This run uses the ASAP7 PDK with modified .lib files. The gates' delay, capacitance and power values were changed, so the results differ from those of the original ASAP7. The other PDK files (.lef, .gds, wire RC) are unchanged.

$ cat src/rtl/compare_seq_ctrl.sv
// Digit-serial unsigned magnitude compare built on one 2-bit slice.
// Digits are fed MSB first; the walk stops at the first unequal digit.
module compare2 (
  input  logic [1:0] x,
  input  logic [1:0] y,
  output logic       gt,
  output logic       eq,
  output logic       lt
);

  always_comb begin
    gt = 1'b0;
    eq = 1'b0;
    lt = 1'b0;
    unique case (1'b1)
      (x > y):  gt = 1'b1;
      (x == y): eq = 1'b1;
      default:  lt = 1'b1;
    endcase
  end

endmodule

module compare_seq_ctrl #(
  parameter int WIDTH = 8
) (
  input  logic             clk,
  input  logic             reset,
  input  logic             start,
  input  logic [WIDTH-1:0] a,
  input  logic [WIDTH-1:0] b,
  output logic             busy,
  output logic             done,
  output logic             gt,
  output logic             eq,
  output logic             lt
);

  localparam int N  = WIDTH / 2;
  localparam int CW = (N > 1) ? $clog2(N) : 1;
  localparam logic [CW-1:0] CLAST = CW'(N - 1);

  typedef enum logic [1:0] {
    IDLE = 2'd0,
    RUN  = 2'd1,
    DONE = 2'd2
  } state_t;

  state_t         state;
  logic [WIDTH-1:0] sa;
  logic [WIDTH-1:0] sb;
  logic [CW-1:0]  cnt;
  logic           s_gt;
  logic           s_eq;
  logic           s_lt;

  // The slice only ever sees the top digit of the shifting operands.
  compare2 u_slice (
    .x  (sa[WIDTH-1 -: 2]),
    .y  (sb[WIDTH-1 -: 2]),
    .gt (s_gt),
    .eq (s_eq),
    .lt (s_lt)
  );

  always_ff @(posedge clk) begin
    if (reset) begin
      state <= IDLE;
      busy  <= 1'b0;
      done  <= 1'b0;
      gt    <= 1'b0;
      eq    <= 1'b0;
      lt    <= 1'b0;
    end else begin
      done <= 1'b0;
      unique case (state)
        IDLE: begin
          if (start) begin
            sa    <= a;
            sb    <= b;
            cnt   <= CLAST;
            gt    <= 1'b0;
            eq    <= 1'b0;
            lt    <= 1'b0;
            busy  <= 1'b1;
            state <= RUN;
          end
        end
        RUN: begin
          if (!s_eq) begin
            gt    <= s_gt;
            lt    <= s_lt;
            eq    <= 1'b0;
            done  <= 1'b1;
            state <= DONE;
          end else if (cnt == '0) begin
            gt    <= 1'b0;
            lt    <= 1'b0;
            eq    <= 1'b1;
            done  <= 1'b1;
            state <= DONE;
          end else begin
            sa  <= sa << 2;
            sb  <= sb << 2;
            cnt <= cnt - 1'b1;
          end
        end
        DONE: begin
          busy  <= 1'b0;
          state <= IDLE;
        end
        default: begin
          busy  <= 1'b0;
          state <= IDLE;
        end
      endcase
    end
  end

endmodule
$ cat config.mk
export PLATFORM = asap7
export DESIGN_NAME = compare_seq_ctrl
export DESIGN_NICKNAME = d
export VERILOG_FILES = /design/src/rtl/compare_seq_ctrl.sv
export SDC_FILE = /design/constraint.sdc
export NUM_CORES = 1
export LEC_CHECK = 0
export ABC_CLOCK_PERIOD_IN_PS = 470
export BUFFER_PORTS_ARGS = -buffer_cell BUFx3_ASAP7_75t_R
export CAP_MARGIN = 20
export CORE_ASPECT_RATIO = 1.1
export CORE_MARGIN = 1
export CORE_UTILIZATION = 60
export CORNER = TC
export CTS_CLUSTER_SIZE = 16
export DETAILED_ROUTE_END_ITERATION = 10
export PLACE_DENSITY = 0.93
export SYNTH_ARGS = -nofsm -noshare
export SYNTH_HDL_FRONTEND = slang
export SYNTH_SLANG_ARGS = --single-unit
export TC_NLDM_LIB_FILES = /design/modified/asap7sc7p5t_AO_RVT_TT_nldm_211120.lib /design/modified/asap7sc7p5t_INVBUF_RVT_TT_nldm_220122.lib /design/modified/asap7sc7p5t_OA_RVT_TT_nldm_211120.lib /design/modified/asap7sc7p5t_SIMPLE_RVT_TT_nldm_211120.lib /design/modified/asap7sc7p5t_SEQ_RVT_TT_nldm_220123.lib
$ cat constraint.sdc
# times in ps, capacitances in fF
create_clock -name clk -period 470 [get_ports clk]
set_input_delay 47 -clock clk [delete_from_list [all_inputs] [get_ports clk]]
set_output_delay 47 -clock clk [all_outputs]
set_load 2 [all_outputs]
$ cat asap7_excerpts/config.mk
# Some lines of asap7/config.mk
# A value set with ?= is a default, which the design's own settings replace.
export DONT_USE_CELLS          = *x1p*_ASAP7* *xp*_ASAP7*
export DONT_USE_CELLS          += SDF* ICG*
export PLACE_DENSITY ?= 0.60
export MIN_ROUTING_LAYER       ?= M2
export MIN_CLK_ROUTING_LAYER   ?= M4
export MAX_ROUTING_LAYER       ?= M7
$ cat asap7_excerpts/tech.lef
# Some lines of asap7/lef/asap7_tech_1x_201209.lef
LAYER M1
  TYPE ROUTING ;
  DIRECTION VERTICAL ;
  PITCH 0.036 ;
  WIDTH 0.018 ;
END M1
LAYER M2
  TYPE ROUTING ;
  DIRECTION HORIZONTAL ;
  WIDTH 0.018 ;
  PITCH 0.045 0.036 ;
END M2
LAYER M3
  TYPE ROUTING ;
  DIRECTION VERTICAL ;
  PITCH 0.036 ;
  WIDTH 0.018 ;
END M3
LAYER M4
  TYPE ROUTING ;
  DIRECTION HORIZONTAL ;
  PITCH 0.048 ;
  WIDTH 0.024 ;
END M4
LAYER M5
  TYPE ROUTING ;
  DIRECTION VERTICAL ;
  PITCH 0.048 ;
  WIDTH 0.024 ;
END M5
LAYER M6
  TYPE ROUTING ;
  DIRECTION HORIZONTAL ;
  PITCH 0.064 ;
  WIDTH 0.032 ;
END M6
LAYER M7
  TYPE ROUTING ;
  DIRECTION VERTICAL ;
  PITCH 0.064 ;
  WIDTH 0.032 ;
  TYPE ROUTING ;
  DIRECTION VERTICAL ;
END M7
# Some lines of asap7/lef/asap7sc7p5t_28_R_1x_220121a.lef
SITE asap7sc7p5t
  CLASS CORE ;
  SIZE 0.054 BY 0.270 ;
END asap7sc7p5t
$ cat asap7_excerpts/setRC.tcl
# Some lines of asap7/setRC.tcl
# kohm/um and fF/um, for estimates until the routed wires are extracted.
set_layer_rc -layer M2 -resistance 4.62311E-02 -capacitance 1.84542E-01
set_layer_rc -layer M3 -resistance 3.63251E-02 -capacitance 1.53955E-01
set_layer_rc -layer M4 -resistance 2.03083E-02 -capacitance 1.89434E-01
set_layer_rc -layer M5 -resistance 1.93005E-02 -capacitance 1.71593E-01
set_layer_rc -layer M6 -resistance 1.18619E-02 -capacitance 1.76146E-01
set_layer_rc -layer M7 -resistance 1.25311E-02 -capacitance 1.47030E-01
set_wire_rc -signal -resistance 3.23151E-02 -capacitance 1.73323E-01
set_wire_rc -clock -resistance 5.13971E-02 -capacitance 1.44549E-01
$ cat asap7_excerpts/modified/cells.lib
/* modified .lib: these are not the original PDK's values */
/* Excerpt of the modified library that the flow read. It holds, for a selection of cell families,
   the type with the most total area after synthesis of run 1. Some cells of the worst setup path
   after layout of run 1 are included. Delay tables are given for some arcs of that path, cut to the
   rows and columns near its slews and loads. Where several tables fit an arc's edges, the slowest
   sets its delay; tables that set no delay on this path are left out. Further tables are examples,
   with their first few index points only. All files have the units and conditions of the first.
   Other cells, attributes and tables are omitted. */
/* /design/modified/asap7sc7p5t_AO_RVT_TT_nldm_211120.lib (modified) */
library (asap7sc7p5t_AO_RVT_TT_nldm_211120) {
  delay_model : table_lookup;
  capacitive_load_unit (1,ff);
  leakage_power_unit : "1pW";
  time_unit : "1ps";
  voltage_unit : "1V";
  input_threshold_pct_fall : 50;
  input_threshold_pct_rise : 50;
  nom_voltage : 0.7;
  output_threshold_pct_fall : 50;
  output_threshold_pct_rise : 50;
  slew_lower_threshold_pct_fall : 10;
  slew_lower_threshold_pct_rise : 10;
  slew_upper_threshold_pct_fall : 90;
  slew_upper_threshold_pct_rise : 90;
  lu_table_template (delay_template_7x7_x1) {
    variable_1 : input_net_transition;
    variable_2 : total_output_net_capacitance;
  }
  power_lut_template (power_template_7x7_x1) {
    variable_1 : input_transition_time;
    variable_2 : total_output_net_capacitance;
  }
  cell (AO21x1_ASAP7_75t_R) {
    area : 0.08748;
    pin (Y) {
      direction : output;
      function : "(A1 * A2) + (B)";
      max_capacitance : 46.08;
      timing () {
        related_pin : "B";
        timing_sense : positive_unate;
        timing_type : combinational;
        when : "(!A1 * A2)";
        cell_fall (delay_template_7x7_x1) {
          index_1 ("40, 80");
          index_2 ("0.72, 1.44");
          values ( \
            "18.5227, 20.5281", \
            "22.4954, 24.5937" \
          );
        }
      }
    }
    pin (A1) {
      direction : input;
      capacitance : 0.633868;
      rise_capacitance : 0.633868;
      fall_capacitance : 0.624126;
    }
    pin (A2) {
      direction : input;
      capacitance : 0.649823;
      rise_capacitance : 0.649823;
      fall_capacitance : 0.649355;
    }
    pin (B) {
      direction : input;
      capacitance : 0.65064;
      rise_capacitance : 0.643541;
      fall_capacitance : 0.65064;
    }
  }
  cell (AOI21x1_ASAP7_75t_R) {
    area : 0.11664;
    leakage_power () {
      value : 217.1;
    }
    pin (Y) {
      direction : output;
      function : "(!A1 * !B) + (!A2 * !B)";
      max_capacitance : 23.04;
      internal_power () {
        related_pin : "B";
        when : "(!A1 * !A2)";
        rise_power (power_template_7x7_x1) {
          index_1 ("5, 10");
          index_2 ("0.36, 0.72");
          values ( \
            "0.342437, 0.347765", \
            "0.334681, 0.341308" \
          );
        }
      }
    }
    pin (A1) {
      direction : input;
      capacitance : 1.26827;
      rise_capacitance : 1.25267;
      fall_capacitance : 1.26827;
    }
    pin (A2) {
      direction : input;
      capacitance : 1.09815;
      rise_capacitance : 1.09815;
      fall_capacitance : 1.09721;
    }
    pin (B) {
      direction : input;
      capacitance : 1.29318;
      rise_capacitance : 1.29318;
      fall_capacitance : 1.29094;
    }
  }
}
/* /design/modified/asap7sc7p5t_INVBUF_RVT_TT_nldm_220122.lib (modified) */
library (asap7sc7p5t_INVBUF_RVT_TT_nldm_211120) {
  lu_table_template (delay_template_7x7_x1) {
    variable_1 : input_net_transition;
    variable_2 : total_output_net_capacitance;
  }
  cell (BUFx12f_ASAP7_75t_R) {
    area : 0.26244;
    leakage_power () {
      value : 1285.12;
    }
    pin (Y) {
      direction : output;
      function : "A";
      max_capacitance : 368.64;
      timing () {
        related_pin : "A";
        timing_sense : positive_unate;
        timing_type : combinational;
        cell_rise (delay_template_7x7_x1) {
          index_1 ("5, 10");
          index_2 ("5.76, 11.52");
          values ( \
            "14.275, 16.7087", \
            "15.9433, 18.3742" \
          );
        }
      }
    }
    pin (A) {
      direction : input;
      capacitance : 3.13946;
      rise_capacitance : 3.13946;
      fall_capacitance : 3.13749;
    }
  }
  cell (INVx1_ASAP7_75t_R) {
    area : 0.04374;
    leakage_power () {
      value : 69.576;
    }
    pin (Y) {
      direction : output;
      function : "!A";
      max_capacitance : 46.08;
    }
    pin (A) {
      direction : input;
      capacitance : 0.644725;
      rise_capacitance : 0.644725;
      fall_capacitance : 0.644433;
    }
  }
  cell (INVx4_ASAP7_75t_R) {
    area : 0.08748;
    pin (Y) {
      direction : output;
      function : "!A";
      max_capacitance : 184.32;
      timing () {
        related_pin : "A";
        timing_sense : negative_unate;
        timing_type : combinational;
        cell_rise (delay_template_7x7_x1) {
          index_1 ("10, 20");
          index_2 ("11.52, 23.04");
          values ( \
            "14.4913, 24.3122", \
            "17.8181, 27.6255" \
          );
        }
      }
    }
    pin (A) {
      direction : input;
      capacitance : 2.42991;
      rise_capacitance : 2.42954;
      fall_capacitance : 2.42991;
    }
  }
}
/* /design/modified/asap7sc7p5t_OA_RVT_TT_nldm_211120.lib (modified) */
library (asap7sc7p5t_OA_RVT_TT_nldm_211120) {
  lu_table_template (delay_template_7x7_x1) {
    variable_1 : input_net_transition;
    variable_2 : total_output_net_capacitance;
  }
  power_lut_template (power_template_7x7_x1) {
    variable_1 : input_transition_time;
    variable_2 : total_output_net_capacitance;
  }
  cell (OA21x2_ASAP7_75t_R) {
    area : 0.10206;
    leakage_power () {
      value : 241.838;
    }
    pin (Y) {
      direction : output;
      function : "(A1 * B) + (A2 * B)";
      max_capacitance : 92.16;
      timing () {
        related_pin : "A2";
        timing_sense : positive_unate;
        timing_type : combinational;
        cell_rise (delay_template_7x7_x1) {
          index_1 ("10, 20, 40");
          index_2 ("1.44, 2.88");
          values ( \
            "17.5671, 20.5062", \
            "20.0652, 23.0311", \
            "24.3663, 27.3729" \
          );
        }
      }
      internal_power () {
        related_pin : "B";
        when : "(!A1 * A2)";
        rise_power (power_template_7x7_x1) {
          index_1 ("5, 10");
          index_2 ("1.44, 2.88");
          values ( \
            "0.226554, 0.237502", \
            "0.221724, 0.232342" \
          );
        }
      }
    }
    pin (A1) {
      direction : input;
      capacitance : 0.604606;
      rise_capacitance : 0.596388;
      fall_capacitance : 0.604606;
    }
    pin (A2) {
      direction : input;
      capacitance : 0.637531;
      rise_capacitance : 0.636477;
      fall_capacitance : 0.637531;
    }
    pin (B) {
      direction : input;
      capacitance : 0.624193;
      rise_capacitance : 0.624193;
      fall_capacitance : 0.615971;
    }
  }
  cell (OA31x2_ASAP7_75t_R) {
    area : 0.2187;
    pin (Y) {
      direction : output;
      function : "(A1 * B1) + (A2 * B1) + (A3 * B1)";
      max_capacitance : 92.16;
      timing () {
        related_pin : "A3";
        timing_sense : positive_unate;
        timing_type : combinational;
        cell_fall (delay_template_7x7_x1) {
          index_1 ("5, 10, 20, 40");
          index_2 ("5.76, 11.52");
          values ( \
            "26.4359, 34.5506", \
            "27.4329, 35.5522", \
            "29.6987, 37.8234", \
            "33.9378, 42.103" \
          );
        }
      }
    }
    pin (A1) {
      direction : input;
      capacitance : 0.961114;
      rise_capacitance : 0.943464;
      fall_capacitance : 0.961114;
    }
    pin (A2) {
      direction : input;
      capacitance : 0.966086;
      rise_capacitance : 0.950203;
      fall_capacitance : 0.966086;
    }
    pin (A3) {
      direction : input;
      capacitance : 1.15937;
      rise_capacitance : 1.15937;
      fall_capacitance : 1.15777;
    }
    pin (B1) {
      direction : input;
      capacitance : 0.546962;
      rise_capacitance : 0.546962;
      fall_capacitance : 0.538513;
    }
  }
}
/* /design/modified/asap7sc7p5t_SIMPLE_RVT_TT_nldm_211120.lib (modified) */
library (asap7sc7p5t_SIMPLE_RVT_TT_nldm_211120) {
  lu_table_template (delay_template_7x7_x1) {
    variable_1 : input_net_transition;
    variable_2 : total_output_net_capacitance;
  }
  cell (AND3x1_ASAP7_75t_R) {
    area : 0.08748;
    leakage_power () {
      value : 130.988;
    }
    pin (Y) {
      direction : output;
      function : "(A * B * C)";
      max_capacitance : 46.08;
      timing () {
        related_pin : "A";
        timing_sense : positive_unate;
        timing_type : combinational;
        cell_rise (delay_template_7x7_x1) {
          index_1 ("5, 10");
          index_2 ("0.72, 1.44");
          values ( \
            "15.9893, 18.7505", \
            "16.9353, 19.731" \
          );
        }
      }
    }
    pin (A) {
      direction : input;
      capacitance : 0.678218;
      rise_capacitance : 0.677467;
      fall_capacitance : 0.678218;
    }
    pin (B) {
      direction : input;
      capacitance : 0.635967;
      rise_capacitance : 0.635967;
      fall_capacitance : 0.622266;
    }
    pin (C) {
      direction : input;
      capacitance : 0.635133;
      rise_capacitance : 0.635133;
      fall_capacitance : 0.620169;
    }
  }
  cell (MAJx2_ASAP7_75t_R) {
    area : 0.13122;
    leakage_power () {
      value : 230.07;
    }
    pin (Y) {
      direction : output;
      function : "(A * B) + (A * C) + (B * C)";
      max_capacitance : 92.16;
      timing () {
        related_pin : "A";
        timing_sense : positive_unate;
        timing_type : combinational;
        cell_rise (delay_template_7x7_x1) {
          index_1 ("5, 10");
          index_2 ("1.44, 2.88");
          values ( \
            "12.8658, 15.1488", \
            "13.7416, 16.0201" \
          );
        }
      }
    }
    pin (A) {
      direction : input;
      capacitance : 0.669332;
      rise_capacitance : 0.668924;
      fall_capacitance : 0.669332;
    }
    pin (B) {
      direction : input;
      capacitance : 1.26304;
      rise_capacitance : 1.25302;
      fall_capacitance : 1.26304;
    }
    pin (C) {
      direction : input;
      capacitance : 1.07409;
      rise_capacitance : 1.07409;
      fall_capacitance : 1.07316;
    }
  }
  cell (NAND2x1_ASAP7_75t_R) {
    area : 0.08748;
    leakage_power () {
      value : 92.1479;
    }
    pin (Y) {
      direction : output;
      function : "(!A) + (!B)";
      max_capacitance : 46.08;
      timing () {
        related_pin : "A";
        timing_sense : negative_unate;
        timing_type : combinational;
        cell_rise (delay_template_7x7_x1) {
          index_1 ("5, 10, 20");
          index_2 ("0.72, 1.44, 2.88");
          values ( \
            "6.53757, 8.40502, 12.0474", \
            "7.61827, 9.54702, 13.1772", \
            "9.92294, 11.8153, 15.4905" \
          );
        }
      }
    }
    pin (A) {
      direction : input;
      capacitance : 1.18822;
      rise_capacitance : 1.18822;
      fall_capacitance : 1.14477;
    }
    pin (B) {
      direction : input;
      capacitance : 1.1884;
      rise_capacitance : 1.18661;
      fall_capacitance : 1.1884;
    }
  }
  cell (NOR2x1_ASAP7_75t_R) {
    area : 0.08748;
    leakage_power () {
      value : 134.583;
    }
    pin (Y) {
      direction : output;
      function : "(!A * !B)";
      max_capacitance : 46.08;
      timing () {
        related_pin : "A";
        timing_sense : negative_unate;
        timing_type : combinational;
        cell_rise (delay_template_7x7_x1) {
          index_1 ("5, 10, 20");
          index_2 ("0.72, 1.44");
          values ( \
            "5.03291, 6.55435", \
            "5.84828, 7.38173", \
            "7.14286, 8.8492" \
          );
        }
      }
    }
    pin (A) {
      direction : input;
      capacitance : 1.21165;
      rise_capacitance : 1.16613;
      fall_capacitance : 1.21165;
    }
    pin (B) {
      direction : input;
      capacitance : 1.23079;
      rise_capacitance : 1.23079;
      fall_capacitance : 1.2278;
    }
  }
  cell (OR2x6_ASAP7_75t_R) {
    area : 0.17496;
    pin (Y) {
      direction : output;
      function : "(A) + (B)";
      max_capacitance : 184.32;
      timing () {
        related_pin : "B";
        timing_sense : positive_unate;
        timing_type : combinational;
        cell_fall (delay_template_7x7_x1) {
          index_1 ("20, 40, 80");
          index_2 ("5.76, 11.52, 23.04");
          values ( \
            "22.1526, 25.2562, 30.4197", \
            "25.5105, 28.6187, 33.776", \
            "30.7185, 33.9584, 39.2561" \
          );
        }
      }
    }
    pin (A) {
      direction : input;
      capacitance : 1.14894;
      rise_capacitance : 1.14894;
      fall_capacitance : 1.14824;
    }
    pin (B) {
      direction : input;
      capacitance : 1.1333;
      rise_capacitance : 1.10829;
      fall_capacitance : 1.1333;
    }
  }
  cell (OR3x1_ASAP7_75t_R) {
    area : 0.08748;
    leakage_power () {
      value : 210.415;
    }
    pin (Y) {
      direction : output;
      function : "(A) + (B) + (C)";
      max_capacitance : 46.08;
    }
    pin (A) {
      direction : input;
      capacitance : 0.668405;
      rise_capacitance : 0.668405;
      fall_capacitance : 0.666036;
    }
    pin (B) {
      direction : input;
      capacitance : 0.62496;
      rise_capacitance : 0.61217;
      fall_capacitance : 0.62496;
    }
    pin (C) {
      direction : input;
      capacitance : 0.625283;
      rise_capacitance : 0.611299;
      fall_capacitance : 0.625283;
    }
  }
  cell (XOR2x1_ASAP7_75t_R) {
    area : 0.17496;
    leakage_power () {
      value : 366.672;
    }
    pin (Y) {
      direction : output;
      function : "(A * !B) + (!A * B)";
      max_capacitance : 46.08;
      timing () {
        related_pin : "A";
        timing_sense : positive_unate;
        timing_type : combinational;
        when : "!B";
        cell_rise (delay_template_7x7_x1) {
          index_1 ("5, 10");
          index_2 ("0.72, 1.44, 2.88");
          values ( \
            "10.6575, 12.6122, 16.2527", \
            "11.7176, 13.634, 17.2863" \
          );
        }
      }
    }
    pin (A) {
      direction : input;
      capacitance : 1.65571;
      rise_capacitance : 1.65571;
      fall_capacitance : 1.63803;
    }
    pin (B) {
      direction : input;
      capacitance : 1.65961;
      rise_capacitance : 1.65961;
      fall_capacitance : 1.61407;
    }
  }
}
/* /design/modified/asap7sc7p5t_SEQ_RVT_TT_nldm_220123.lib (modified) */
library (asap7sc7p5t_SEQ_RVT_TT_nldm_220123) {
  lu_table_template (delay_template_7x7) {
    variable_1 : input_net_transition;
    variable_2 : total_output_net_capacitance;
  }
  power_lut_template (passive_power_template_7x1) {
    variable_1 : input_transition_time;
  }
  cell (DFFHQNx1_ASAP7_75t_R) {
    area : 0.2916;
    leakage_power () {
      value : 294.063;
    }
    pin (QN) {
      direction : output;
      function : "IQN";
      max_capacitance : 46.08;
      timing () {
        related_pin : "CLK";
        timing_sense : non_unate;
        timing_type : rising_edge;
        cell_fall (delay_template_7x7) {
          index_1 ("20, 40, 80, 160");
          index_2 ("11.52, 23.04");
          values ( \
            "55.3001, 77.0532", \
            "58.5179, 80.2651", \
            "62.9297, 84.6769", \
            "68.8845, 90.6397" \
          );
        }
      }
    }
    pin (CLK) {
      direction : input;
      capacitance : 0.569683;
      rise_capacitance : 0.56936;
      fall_capacitance : 0.569683;
      internal_power () {
        when : "(!D * !QN)";
        fall_power (passive_power_template_7x1) {
          index_1 ("5, 10, 20");
          values ( \
            "0.791895, 0.787159, 0.779018" \
          );
        }
      }
    }
    pin (D) {
      direction : input;
      capacitance : 0.670586;
      rise_capacitance : 0.670586;
      fall_capacitance : 0.666847;
    }
    ff (IQN,IQNN) {
      clocked_on : "CLK";
      next_state : "!D";
    }
  }
}
# results with the modified .lib
* Yosys cells after proc, flatten, opt, wreduce, memory -nomap -nowiden
Cells that the tools add are included.
Word-level totals: bits in registers 25, bits of input ports 19, output and inout port bits 5, word-level logic and storage cells 60
Cells by class: add/subtract/negate cells 1, order comparisons 1, eq/ne operators 6, multiplexer cells 32, bitwise logic cells 2, reduce and logical (&&, ||, !) cells 9
Operators by type and width (number):
- $mux W8 | 6
- $pmux W8 S2 | 2
- $mux W1 | 12
- $mux W2 | 6
- $pmux W1 S2 | 4
- $pmux W2 S2 | 2
- $ne A2 B2 Y1 const B | 3
- $reduce_and A5 Y1 | 1
- $logic_not A2 Y1 | 2
- $reduce_and A2 Y1 | 2
- $reduce_or A2 Y1 | 2
- $ne A3 B3 Y1 const B | 1
- $reduce_and A3 Y1 | 1
- $eq A2 B1 Y1 const B | 1
- $eq A2 B2 Y1 | 1
- $gt A2 B2 Y1 | 1
- $not A1 Y1 | 2
- $reduce_bool A2 Y1 | 1
- $sub A2 B1 Y2 const B | 1

* Depth between registers and ports, before layout
Gate-level depths: netlist of run 1.
depth after elaboration 5, gate-level depth with buffers 6, mapped depth without buffers 5

* Cells and area by module
From an unflattened synthesis of run 1, not the netlist that was laid out.
Second synthesis, totals: cell total of the unflattened synthesis 155, area, all modules 19.027 µm²
By module, submodules not included:
- compare_seq_ctrl | times used 1, cells each 144, area each 17.977 µm²
- compare2 | times used 1, cells each 11, area each 1.050 µm²

* Worst setup path before layout of run 1
OpenSTA, ideal clock, no wires.
path kind input to register, start in reset, end reg cnt[0], data arrival time 154.2 ps, data required time 461.4 ps, setup slack 307.2 ps, stages on the path 6, cells stage by stage INVx1 NAND2x1 OR2x6 INVx4 BUFx12f OA21x2
Between the ends: word-level cells in the longest chain between the ends 2
RTL lines:
- from (decl) | line 28 | input logic reset,
- $not A1 Y1 (no line)
- $reduce_and A5 Y1 (no line)
- to (signal assigned) | line 105 | cnt <= cnt - 1'b1;
- to (decl) | line 52 | logic [CW-1:0] cnt;
Every way passes these cells. A chain may end at the register's enable or synchronous reset.

* Worst setup path after layout of run 1
start reg state[0], end reg sa[4]
Between the ends: word-level cells in the longest chain between the ends 3
RTL lines:
- from (decl) | line 49 | state_t state;
- from (signal assigned) | line 68 | state <= IDLE;
- from (signal assigned) | line 86 | state <= RUN;
- from (signal assigned) | line 95 | state <= DONE;
- $eq A2 B1 Y1 or $logic_not A2 Y1 (tied branches) | line 76 | unique case (state)
- $ne A2 B2 Y1 (no line) or $reduce_bool A2 Y1 (tied branches)
- $reduce_and A5 Y1 (no line)
- to (signal assigned) | line 103 | sa <= sa << 2;
- to (decl) | line 50 | logic [WIDTH-1:0] sa;
Parallel ways exist; a longest one is shown, timed or not.

* Use of the excerpt's cells after synthesis of run 1
Instances and area:
- DFFHQNx1 | number 25, area 7.290 µm²
- OA21x2 | number 17, area 1.735 µm²
- AOI21x1 | number 10, area 1.166 µm²
- INVx1 | number 24, area 1.050 µm²
- AND3x1 | number 8, area 0.700 µm²
- OR3x1 | number 8, area 0.700 µm²
- NAND2x1 | number 4, area 0.350 µm²
- XOR2x1 | number 2, area 0.350 µm²
- BUFx12f | number 1, area 0.262 µm²
- MAJx2 | number 2, area 0.262 µm²
- OA31x2 | number 1, area 0.219 µm²
- NOR2x1 | number 2, area 0.175 µm²
- OR2x6 | number 1, area 0.175 µm²
- AO21x1 | number 1, area 0.087 µm²
- INVx4 | number 1, area 0.087 µm²
- types not in the excerpt (14) | number 38, area 4.141 µm²
- total | number 145, area 18.750 µm²

* Slew, load and delay along the final worst setup path of run 1
With extracted wires. A load is pins plus wire; the timer also models wire resistance, so a delay can differ from the table's value at that load.
Launch: path kind register to register, clock arrival at the launching flip-flop 51.4 ps
Arc by arc:
- DFFHQNx1 | timing arc CLK to QN, transitions rise to fall, wire delay to the input 0.0 ps, input transition 50.5 ps, fanout 16, output load 13.60 fF, arc delay 62.5 ps, output arrival 113.9 ps
- AO21x1 | timing arc B to Y, transitions fall to fall, wire delay to the input 2.3 ps, input transition 63.0 ps, fanout 1, output load 1.44 fF, arc delay 22.8 ps, output arrival 138.9 ps
- OA31x2 | timing arc A3 to Y, transitions fall to fall, wire delay to the input 0.2 ps, input transition 10.2 ps, fanout 14, output load 10.90 fF, arc delay 33.2 ps, output arrival 172.4 ps
- OR2x6 | timing arc B to Y, transitions fall to fall, wire delay to the input 2.9 ps, input transition 39.6 ps, fanout 6, output load 5.94 fF, arc delay 25.4 ps, output arrival 200.7 ps
- INVx4 | timing arc A to Y, transitions fall to rise, wire delay to the input 0.4 ps, input transition 11.0 ps, fanout 14, output load 15.83 fF, arc delay 16.3 ps, output arrival 217.3 ps
- OA21x2 | timing arc A2 to Y, transitions rise to rise, wire delay to the input 4.5 ps, input transition 37.2 ps, fanout 1, output load 0.76 fF, arc delay 22.3 ps, output arrival 244.2 ps
At the end point: data arrival time 244.2 ps, data required time 513.3 ps, setup slack 269.0 ps

# results with the modified .lib
==> results of run 1 <==
## registers in the layout (all words and copies together) (netlist names)
| register | count |
|---|---|
| lt | 1 |
| state | 2 |
| sa | 8 |
| gt | 1 |
| cnt | 2 |
| sb | 8 |
| done | 1 |
| eq | 1 |
| busy | 1 |
## logic make-up (layout without fill, tap and decap cells)
family	Yosys count	in the layout	share of synthesized area [%]
AOI/OAI and AO/OA	47	47	28.77
and+or+nand+nor	34	34	16.87
buffers and inverters	33	54	10.50
DFF	25	25	38.88
xor gates and xnor gates	4	4	3.577
adders and majority gates	2	2	1.400
## cells in the final DEF (no fill, tap or decap), types with 3 or more instances in the layout
cell,n
OR3x1,8
BUFx3,23
DFFHQNx1,25
AOI21x1,10
OR4x1,5
INVx1,24
AND2x2,5
AO32x1,7
OA21x2,17
AND3x1,8
NAND2x1,4
BUFx2,3
OAI21x1,8
## cell usage after synthesis
cell type	count
DFFHQNx1	25
INVx1	24
OA21x2	17
AOI21x1	10
AND3x1	8
OAI21x1	8
OR3x1	8
AO32x1	7
AND2x2	5
OR4x1	5
NAND2x1	4
BUFx2	2
BUFx3	2
MAJx2	2
NOR2x1	2
XNOR2x2	2
XOR2x1	2
AND5x1	1
AO21x1	1
AO221x1	1
AOI211x1	1
BUFx12f	1
BUFx4f	1
INVx2	1
INVx3	1
INVx4	1
OA211x2	1
OA31x2	1
OR2x6	1
## path summary, 6_finish.rpt
path	depth (start not counted)	end	slack, ps	startpoint
setup / recovery	5	sa[4]$_DFFE_PP_	269	state[0]$_SDFFE_PP0P_
hold / removal	2	sb[1]$_SDFFCE_PP0P_	8	b[1]
setup reg to reg	5	sa[4]$_DFFE_PP_	269	state[0]$_SDFFE_PP0P_
hold reg to reg	1	busy$_SDFFE_PP0P_	30	busy$_SDFFE_PP0P_
## cell type report
cell class / instances / area share [%]
Multi-Input combinational cell: 87 / 43.93
Clock inverter: 1 / 0.4723
Tap cell: 42 / 5.668
Inverter: 27 / 5.870
Timing Repair Buffer: 23 / 9.312
Sequential cell: 25 / 33.74
Clock buffer: 3 / 1.012
## power by group through the flow
stage | Sequential (mW) | Clock [mW] | Combinational, mW
4_1_cts | 0.176 | 0.0326 | 0.143
3_3_place_gp | 0.180 | 0 | 0.140
2_1_floorplan | 0.175 | 0 | 0.135
6_report | 0.176 | 0.0322 | 0.143
5_1_grt | 0.178 | 0.0344 | 0.148
3_5_place_dp | 0.180 | 0 | 0.142
## through the flow
step	instances	utilization (%)	total power, mW
after floorplan	145	-	0.3102
after global placement	204	70.94	0.3200
after detailed placement	204	70.94	0.3227
after CTS	208	72.01	0.3510
after global routing	208	72.01	0.3604
final	208	72.01	0.3508
## critical path: cells and delay by family, from the launching register on
kind                   cells  cell delay [ps]
buffers and inverters      1               16
DFF                        1               62
AOI/OAI and AO/OA          3               78
and+or+nand+nor            1               25
## layer usage
| metal | GRT usage [%] | part of all wire (%) | wire, um | vias up |
|---|---|---|---|---|
| M3 | 15.16 | 50 | 160 | 57 |
| M2 | 15.92 | 38 | 120 | 676 |
| M1 | - | - | - | 537 |
| M5 | 2.868 | 5.3 | 17 | 0 |
| M6 | 0 | 0 | 0 | 0 |
| M7 | 0 | 0 | 0 | - |
| M4 | 2.182 | 6.6 | 21 | 14 |
==> flow_metrics.env, run 1 <==
export IMPL_status="finished, final reports clean"
export IMPL_avgSynthCellArea_um2=0.1293
export IMPL_dp_slack_ps=266.1
export IMPL_synth_fp_nets=164
export IMPL_clk_latency_ps=53
export IMPL_synthCells=145
export IMPL_n_fill_cell=171
export IMPL_yosys_area_top_type="DFFHQNx1"
export IMPL_syn_cell_area_um2=18.75
export IMPL_share_comb_of_total_power_pct=40.7
export IMPL_vias=1284
export IMPL_netSwitchingPower_mw=0.1138
export IMPL_worst_slew_pin_transition_ps=76.11
export IMPL_io_buffers=23
export IMPL_drc_errors=0
export IMPL_initial_core_util_pct=62.49
export IMPL_dr_pass1_iters=2
export IMPL_cp_max_fo=16
export IMPL_final_nets=186
export IMPL_ios=24
export IMPL_seqPwrFrac_pct=50.1
export IMPL_holdBufCountCts=0
export IMPL_fmax_ghz=4.976
export IMPL_wl_per_cell_um=1.529
export IMPL_area_growth_pct=15.24
export IMPL_std_cell_rows=21
export IMPL_hpwlAfterDp_um=250.2
export IMPL_grt_pass1_wl_um=546
export IMPL_ys_ff_latch=25
export IMPL_clock_sinks=25
export IMPL_grt_remaining_overflow=0
export IMPL_synthTopCellsByArea="DFFHQNx1 39%, OA21x2 9.3%, AOI21x1 6.2%"
export IMPL_diodes=0
export IMPL_ant_nets=0
export IMPL_die_area_um2=57.64
export IMPL_worstSetupPathType="reg2reg"
export IMPL_drv_slew=0
export IMPL_yosys_warnings=1
export IMPL_grt_pass1_vias=1334
export IMPL_totalWireLength_um=318
export IMPL_hold_viol_final=0
export IMPL_leakage_nw=25.37
export IMPL_grtUsageTotal_pct=7.390
export IMPL_slew_headroom_pct=76.21
export IMPL_fin_worst_skew_ps=6.791
export IMPL_ir_drop_v=0.008284
export IMPL_cp_end_kind="register"
export IMPL_multi_input_area_um2=9.492
export IMPL_timing_hold_ws_ps=7.945
export IMPL_critPathRequiredTime_ps=513
export IMPL_rsz0062_at_grt="false"
export IMPL_arrival_ps=244
export IMPL_cts_root_buffer="BUFx2"
export IMPL_layout_min_cycle_time_ps=201.0
export IMPL_cts_setup_buffers=0
export IMPL_path_clk_slew_ps=51
export IMPL_die_w_um=7.330
export IMPL_hold_class="in2reg"
export IMPL_start_kind="register"
export IMPL_p_sw_share_pct=32.45
export IMPL_placed_cell_area_um2=21.29
export IMPL_period_share_pct=42.76
export IMPL_post_cts_resized=0
export IMPL_yosysSeqAreaShare_pct=38.88
export IMPL_fin_ws_ps=269.0
export IMPL_yosys_area_top_type_share_pct=38.88
export IMPL_drtIter0Drc=25
export IMPL_ctsHtreeMaxLevel=1
export IMPL_power_internal_mw=0.2369
export IMPL_final_setup_viol_count=0
export IMPL_drive_gt1_share_pct=35.54
export IMPL_die_h_um=7.863
export IMPL_grt_start_max_net_pins=17
export IMPL_power_density_nw_per_um2=16230
export IMPL_ys_types=29
export IMPL_stdcell_area_um2=21.61
export IMPL_cts_buffer_depth=2
export IMPL_regArea_um2=7.290
export IMPL_core_area_um2=30.01
export IMPL_routed_via_density=6.173
export IMPL_finalSetupTns_ps=0
export IMPL_clkPwrFrac_pct=9.2
export IMPL_crit_slowest_cell="DFFHQNx1"
export IMPL_place_congestion=0.5156
export IMPL_path_cells="AO21x1, OA31x2, OR2x6, INVx4, OA21x2"
export IMPL_cap_viol_max_count=0
export IMPL_tritoncts="done"
export IMPL_numCtsBuffers=3
export IMPL_crit_path_max_incr_delay_ps=62
Power figures use the tool's default switching activity.
==> inputs of run 2 (changes only) <==
--- a/config.mk
+++ b/config.mk
@@ -5,16 +5,16 @@
 export SDC_FILE = /design/constraint.sdc
 export NUM_CORES = 1
 export LEC_CHECK = 0
-export ABC_CLOCK_PERIOD_IN_PS = 470
+export ABC_CLOCK_PERIOD_IN_PS = 170
 export BUFFER_PORTS_ARGS = -buffer_cell BUFx3_ASAP7_75t_R
 export CAP_MARGIN = 20
 export CORE_ASPECT_RATIO = 1.1
 export CORE_MARGIN = 1
-export CORE_UTILIZATION = 60
+export CORE_UTILIZATION = 50
 export CORNER = TC
 export CTS_CLUSTER_SIZE = 16
 export DETAILED_ROUTE_END_ITERATION = 10
-export PLACE_DENSITY = 0.93
+export PLACE_DENSITY = 0.84
 export SYNTH_ARGS = -nofsm -noshare
 export SYNTH_HDL_FRONTEND = slang
 export SYNTH_SLANG_ARGS = --single-unit
==> constraint.sdc (replaced) <==
# times in ps, capacitances in fF
create_clock -name clk -period 170 [get_ports clk]
set_input_delay 17 -clock clk [delete_from_list [all_inputs] [get_ports clk]]
set_output_delay 17 -clock clk [all_outputs]
set_load 2 [all_outputs]
# results with the modified .lib
==> run 2 against run 1 <==
Effect of this change: sequential power rose to 2.7 times the previous value; maximum frequency increased by 26%; first-iteration DRC count rose to 3.1 times the previous value; highest routed layer unchanged; clock-buffer cell count unchanged; global-route usage shrank 0.066 points; critical endpoint is now sa[6]$_DFFE_PP_; critical path depth did not move; non-clock buffer count up 34; combinational power rose to 3.1 times the previous value; register-to-register slack worse by 260 ps.
==> flow_metrics.env, run 2 (synthesized netlist as in run 1, its figures left out) <==
export IMPL_ctsHtreeMaxLevel=1
export IMPL_core_area_um2=35.88
export IMPL_fin_worst_skew_ps=8.557
export IMPL_hold_depth=4
export IMPL_area_growth_pct=30.71
export IMPL_power_density_nw_per_um2=40990
export IMPL_crit_slowest_cell="DFFHQNx1"
export IMPL_netSwitchingPower_mw=0.3255
export IMPL_dr_pass1_iters=4
export IMPL_cp_max_fo=13
export IMPL_drtIter0Drc=77
export IMPL_share_comb_of_total_power_pct=43.7
export IMPL_slew_headroom_pct=80.57
export IMPL_hold_class="in2reg"
export IMPL_tritoncts="done"
export IMPL_numCtsBuffers=3
export IMPL_drive_gt1_share_pct=46.50
export IMPL_io_buffers=23
export IMPL_status="finished, final reports clean"
export IMPL_wl_per_cell_um=1.451
export IMPL_cts_root_buffer="BUFx2"
export IMPL_die_area_um2=66.01
export IMPL_seqPwrFrac_pct=47.0
export IMPL_diodes=0
export IMPL_grt_pass1_wl_um=612
export IMPL_hold_viol_final=0
export IMPL_drv_slew=0
export IMPL_path_clk_slew_ps=54
export IMPL_worst_r2r_endpoint="sa[6]$_DFFE_PP_"
export IMPL_reg2reg_depth=5
export IMPL_routed_via_density=5.959
export IMPL_path_cells="AO21x1, OA31x2, BUFx3, OA21x2, AOI21x1"
export IMPL_final_setup_viol_count=0
export IMPL_final_cell_mix="31 x BUFx2, 29 x BUFx3, 25 x DFFHQNx1"
export IMPL_clkPwrFrac_pct=9.3
export IMPL_die_h_um=8.422
export IMPL_totalWireLength_um=357
export IMPL_start_kind="register"
export IMPL_post_cts_resized=0
export IMPL_die_w_um=7.838
export IMPL_finalSetupTns_ps=0
export IMPL_vias=1466
export IMPL_rr_startpoint="cnt[1]$_SDFFCE_PN1P_"
export IMPL_cp_end_kind="register"
export IMPL_leakage_nw=29.45
export IMPL_r2r_slack_ps=11
export IMPL_crit_path_max_incr_delay_ps=45
export IMPL_cap_viol_max_count=0
export IMPL_drc_errors=0
export IMPL_power_internal_mw=0.6791
export IMPL_ios=24
export IMPL_fin_util_pct=68.31
export IMPL_whs_endpoint="sa[4]$_DFFE_PP_"
export IMPL_critPathRequiredTime_ps=214
export IMPL_ant_nets=0
export IMPL_fmax_ghz=6.275
export IMPL_clock_sinks=25
export IMPL_grtUsageTotal_pct=7.325
export IMPL_p_sw_share_pct=32.40
export IMPL_hpwlAfterDp_um=251.5
export IMPL_worstSetupPathType="reg2reg"
export IMPL_rsz0062_at_grt="false"
export IMPL_grt_pass1_vias=1465
export IMPL_ir_drop_v=0.02431
export IMPL_n_fill_cell=183
export IMPL_worst_slew_pin_transition_ps=62.17
export IMPL_std_cell_rows=23
export IMPL_layout_cells_most_common="BUFx2"
export IMPL_initial_core_util_pct=52.26
export IMPL_final_nets=220
export IMPL_clk_latency_ps=55
export IMPL_period_share_pct=93.74
export IMPL_min_delay_start="a[4]"
export IMPL_grt_start_max_net_pins=17
export IMPL_reg_largest_list="sa x8, sb x8"
export IMPL_arrival_ps=203
export IMPL_cts_buffer_depth=2
export IMPL_grt_remaining_overflow=0
export IMPL_layout_min_cycle_time_ps=159.4
export IMPL_place_congestion=0.4695
[run 2: cell count changes in the layout (fill, tap and decap cells not counted), sizes merged]
cell,change
CKINVDC,+1
BUF,+34
INV,-1
[run 2: worst max-delay path, delay by kind of cell, from the launching register on]
kind,cells,cell delay [ps]
buffers and inverters,1,27
AO/OA/AOI/OAI,4,73
flip-flops,1,45
[run 2: per-stage QoR]
step	instances	power [mW]	hold slack [ps]	instance area [um^2]	setup slack [ps]
finish	246	1.005	6.952	24.51	10.65
CTS	246	1.005	7.689	24.51	12.76
global route	246	1.034	5.298	24.51	7.009
detailed placement	214	0.9114	30.60	21.93	18.45
floorplan	145	0.8577	23.25	18.75	12.75
global placement	214	0.9047	30.39	21.93	20.38
[run 2: final cells by class]
class / instances / area [um^2] / area share [%]
sequential: 25 / 7.290 / 29.74
multi-input combinational: 87 / 9.492 / 38.73
clock buffer: 3 / 0.2187 / 0.8923
inverter: 27 / 1.268 / 5.175
clock inverter: 1 / 0.3208 / 1.309
tap: 46 / 1.341 / 5.473
timing repair buffer: 57 / 4.578 / 18.68
[run 2: repair_timing]
item	in CTS	in global routing
setup endpoints to repair	0	0
setup buffers	0	0
hold buffers	28	0
hold endpoints to repair	14	0
[run 2: routing by layer]
| metal | vias to the layer above | wire length [um] | share of wire, % | global-route usage (%) |
|---|---|---|---|---|
| M7 | - | 0 | 0 | 0 |
| M6 | 0 | 0 | 0 | 0 |
| M5 | 0 | 13 | 3.6 | 2.861 |
| M4 | 15 | 29 | 8.1 | 2.199 |
| M3 | 72 | 184 | 52 | 15.77 |
| M2 | 775 | 130 | 36 | 14.71 |
| M1 | 604 | - | - | - |
[run 2: power by group through the flow]
stage	registers, mW	logic (mW)	clock network [mW]
6_report	0.472	0.439	0.0933
5_1_grt	0.478	0.458	0.0986
4_1_cts	0.472	0.439	0.0938
3_5_place_dp	0.486	0.426	0
3_3_place_gp	0.485	0.420	0
2_1_floorplan	0.484	0.374	0
[run 2: worst max-delay path by stage]
| stage | endpoint | slack, ps | from | cells past startpoint |
|---|---|---|---|---|
| final | sa[6]$_DFFE_PP_ | 11 | cnt[1]$_SDFFCE_PN1P_ | 5 |
| after global routing | sa[7]$_DFFE_PP_ | 7 | cnt[1]$_SDFFCE_PN1P_ | 5 |
| after CTS | sa[6]$_DFFE_PP_ | 13 | cnt[1]$_SDFFCE_PN1P_ | 5 |
| after detailed placement | sb[5]$_DFFE_PP_ | 18 | sb[7]$_DFFE_PP_ | 5 |
| after global placement | cnt[0]$_SDFFCE_PN1P_ | 20 | state[0]$_SDFFE_PP0P_ | 5 |
| after floorplan | cnt[0]$_SDFFCE_PN1P_ | 13 | state[0]$_SDFFE_PP0P_ | 6 |
==> inputs of run 3 (changes only) <==
--- a/config.mk
+++ b/config.mk
@@ -6,14 +6,14 @@
 export NUM_CORES = 1
 export LEC_CHECK = 0
 export ABC_CLOCK_PERIOD_IN_PS = 170
-export BUFFER_PORTS_ARGS = -buffer_cell BUFx3_ASAP7_75t_R
 export CAP_MARGIN = 20
 export CORE_ASPECT_RATIO = 1.1
 export CORE_MARGIN = 1
-export CORE_UTILIZATION = 50
+export CORE_UTILIZATION = 55
 export CORNER = TC
 export CTS_CLUSTER_SIZE = 16
 export DETAILED_ROUTE_END_ITERATION = 10
+export DONT_BUFFER_PORTS = 1
 export PLACE_DENSITY = 0.84
 export SYNTH_ARGS = -nofsm -noshare
 export SYNTH_HDL_FRONTEND = slang
# results with the modified .lib
==> run 3 against run 2 <==
Effect of this change: critical path depth up 1; first-iteration DRC count down 83%; die area fell by 6.9%; sequential power is essentially flat; flip-flop and latch count unchanged; cell area down 3.9%; clock skew is 3.2 ps lower; final cell count fell by 3.3%; register-to-register slack worse by 3 ps; maximum frequency down 2.0%; sequential share of layout area increased by 1.2 points; hold slack worse by 3.1 ps; critical path type unchanged.
==> flow_metrics.env, run 3 (synthesized netlist as in run 1, its figures left out) <==
export IMPL_layout_min_cycle_time_ps=162.6
export IMPL_ir_drop_v=0.02292
export IMPL_totalWireLength_um=364
export IMPL_drc_errors=0
export IMPL_leakage_nw=27.50
export IMPL_final_cell_mix="49 x BUFx2, 25 x DFFHQNx1, 24 x INVx1"
export IMPL_numCtsBuffers=3
export IMPL_fin_worst_skew_ps=5.331
export IMPL_hold_class="in2reg"
export IMPL_initial_core_util_pct=57.31
export IMPL_rsz0062_at_grt="false"
export IMPL_cts_buffer_depth=2
export IMPL_vias=1470
export IMPL_netSwitchingPower_mw=0.3293
export IMPL_grt_remaining_overflow=0
export IMPL_area_growth_pct=25.58
export IMPL_std_cell_rows=22
export IMPL_power_internal_mw=0.7109
export IMPL_min_delay_start="reset"
export IMPL_critPathRequiredTime_ps=221
export IMPL_ios=24
export IMPL_arrival_ps=213
export IMPL_grt_pass1_vias=1379
export IMPL_fmax_ghz=6.151
export IMPL_path_cells="BUFx3, XNOR2x2, AND2x2, AO221x1, AO32x1, BUFx2"
export IMPL_start_kind="register"
export IMPL_path_clk_slew_ps=46
export IMPL_final_nets=214
export IMPL_status="finished, final reports clean"
export IMPL_fin_ws_ps=7.419
export IMPL_routed_via_density=6.176
export IMPL_worst_slew_pin_transition_ps=62.82
export IMPL_io_buffers=0
export IMPL_n_fill_cell=163
export IMPL_reg2reg_depth=6
export IMPL_cp_end_kind="register"
export IMPL_critical_path_buf_inv_count=2
export IMPL_worst_r2r_endpoint="lt$_SDFFE_PP0P_"
export IMPL_clock_sinks=25
export IMPL_layout_cells_most_common="BUFx2"
export IMPL_power_density_nw_per_um2=44180
export IMPL_finalSetupTns_ps=0
export IMPL_seqPwrFrac_pct=45.4
export IMPL_r2r_slack_ps=7
export IMPL_crit_path_max_incr_delay_ps=40
export IMPL_period_share_pct=95.64
export IMPL_timing_hold_ws_ps=3.878
export IMPL_grt_start_max_net_pins=15
export IMPL_worstSetupPathType="reg2reg"
export IMPL_hold_depth=3
export IMPL_cap_viol_max_count=0
export IMPL_die_h_um=8.124
export IMPL_rr_startpoint="sb[6]$_DFFE_PP_"
export IMPL_cts_root_buffer="BUFx2"
export IMPL_p_sw_share_pct=31.66
export IMPL_route_m3_wl_um=196
export IMPL_grt_pass1_wl_um=597
export IMPL_core_area_um2=32.72
export IMPL_hold_viol_final=0
export IMPL_clk_latency_ps=51
export IMPL_slew_headroom_pct=80.37
export IMPL_wl_per_cell_um=1.529
export IMPL_hpwlAfterDp_um=245.4
export IMPL_ctsHtreeMaxLevel=1
export IMPL_drive_gt1_share_pct=44.85
export IMPL_diodes=0
export IMPL_dp_slack_ps=17.70
export IMPL_die_area_um2=61.47
export IMPL_routed_wl_m4_um=36
export IMPL_place_congestion=0.4989
export IMPL_whs_endpoint="gt$_SDFFE_PP0P_"
export IMPL_dr_pass1_iters=4
export IMPL_share_comb_of_total_power_pct=44.4
export IMPL_crit_slowest_cell="DFFHQNx1"
export IMPL_drv_slew=0
export IMPL_reg_largest_list="sa x8, sb x8"
export IMPL_ant_nets=0
export IMPL_final_setup_viol_count=0
export IMPL_die_w_um=7.567
export IMPL_grtUsageTotal_pct=7.518
export IMPL_clkPwrFrac_pct=10.2
export IMPL_cp_top_family="compound AO/OA/AOI/OAI gates"
export IMPL_cp_max_fo=4
export IMPL_drtIter0Drc=13
export IMPL_fin_util_pct=71.97
export IMPL_wl_m2_um=116
export IMPL_tritoncts="done"
run 3: per-stage QoR:
stage / total power, mW / cell area, um^2 / std cells
after global placement: 0.8834 / 19.77 / 188
after floorplan: 0.8577 / 18.75 / 145
after detailed placement: 0.8902 / 19.77 / 188
after global routing: 1.066 / 23.55 / 238
final: 1.040 / 23.55 / 238
after CTS: 1.035 / 23.47 / 237
run 3: per-layer routing:
layer | up-vias | global-route usage [%] | share of wire (%)
M3 | 100 | 16.69 | 54
M5 | 0 | 2.621 | 3.6
M4 | 14 | 2.270 | 9.9
M6 | 0 | 0 | 0
M1 | 592 | - | -
M2 | 764 | 14.61 | 32
M7 | - | 0 | 0
run 3: power by group through the flow:
stage	Combinational, mW	Clock [mW]	Sequential [mW]
2_1_floorplan	0.374	0	0.484
6_report	0.462	0.106	0.472
3_3_place_gp	0.400	0	0.484
4_1_cts	0.455	0.107	0.472
3_5_place_dp	0.405	0	0.486
5_1_grt	0.477	0.112	0.477
run 3: worst max path at each step:
stage,startpoint,to,slack (ps),depth (start not counted)
global placement,sb[7]$_DFFE_PP_,cnt[0]$_SDFFCE_PN1P_,21,5
floorplan,state[0]$_SDFFE_PP0P_,cnt[0]$_SDFFCE_PN1P_,13,6
finish,sb[6]$_DFFE_PP_,lt$_SDFFE_PP0P_,7,6
CTS,sb[6]$_DFFE_PP_,lt$_SDFFE_PP0P_,9,6
global route,sb[6]$_DFFE_PP_,lt$_SDFFE_PP0P_,5,6
detailed placement,sb[7]$_DFFE_PP_,cnt[0]$_SDFFCE_PN1P_,18,5
run 3: cell type report:
type / instances / area [um^2] / area share [%]
multi-input combinational: 87 / 9.492 / 40.31
sequential: 25 / 7.290 / 30.96
timing repair buffer: 51 / 3.791 / 16.10
tap: 44 / 1.283 / 5.449
inverter: 27 / 1.268 / 5.387
clock buffer: 4 / 0.4228 / 1.796
run 3: worst min-delay path: cells and delay by family:
family,cells,cell delay (ps)
buffers and inverters,2,31
AOI/OAI and AO/OA,1,19
run 3: what timing repair did:
item / 4_1_cts / 5_1_grt
hold buffers: 45 / 1
setup buffers: 0 / 0
endpoints found under the hold margin: 21 / 1
resized for setup: 0 / 0
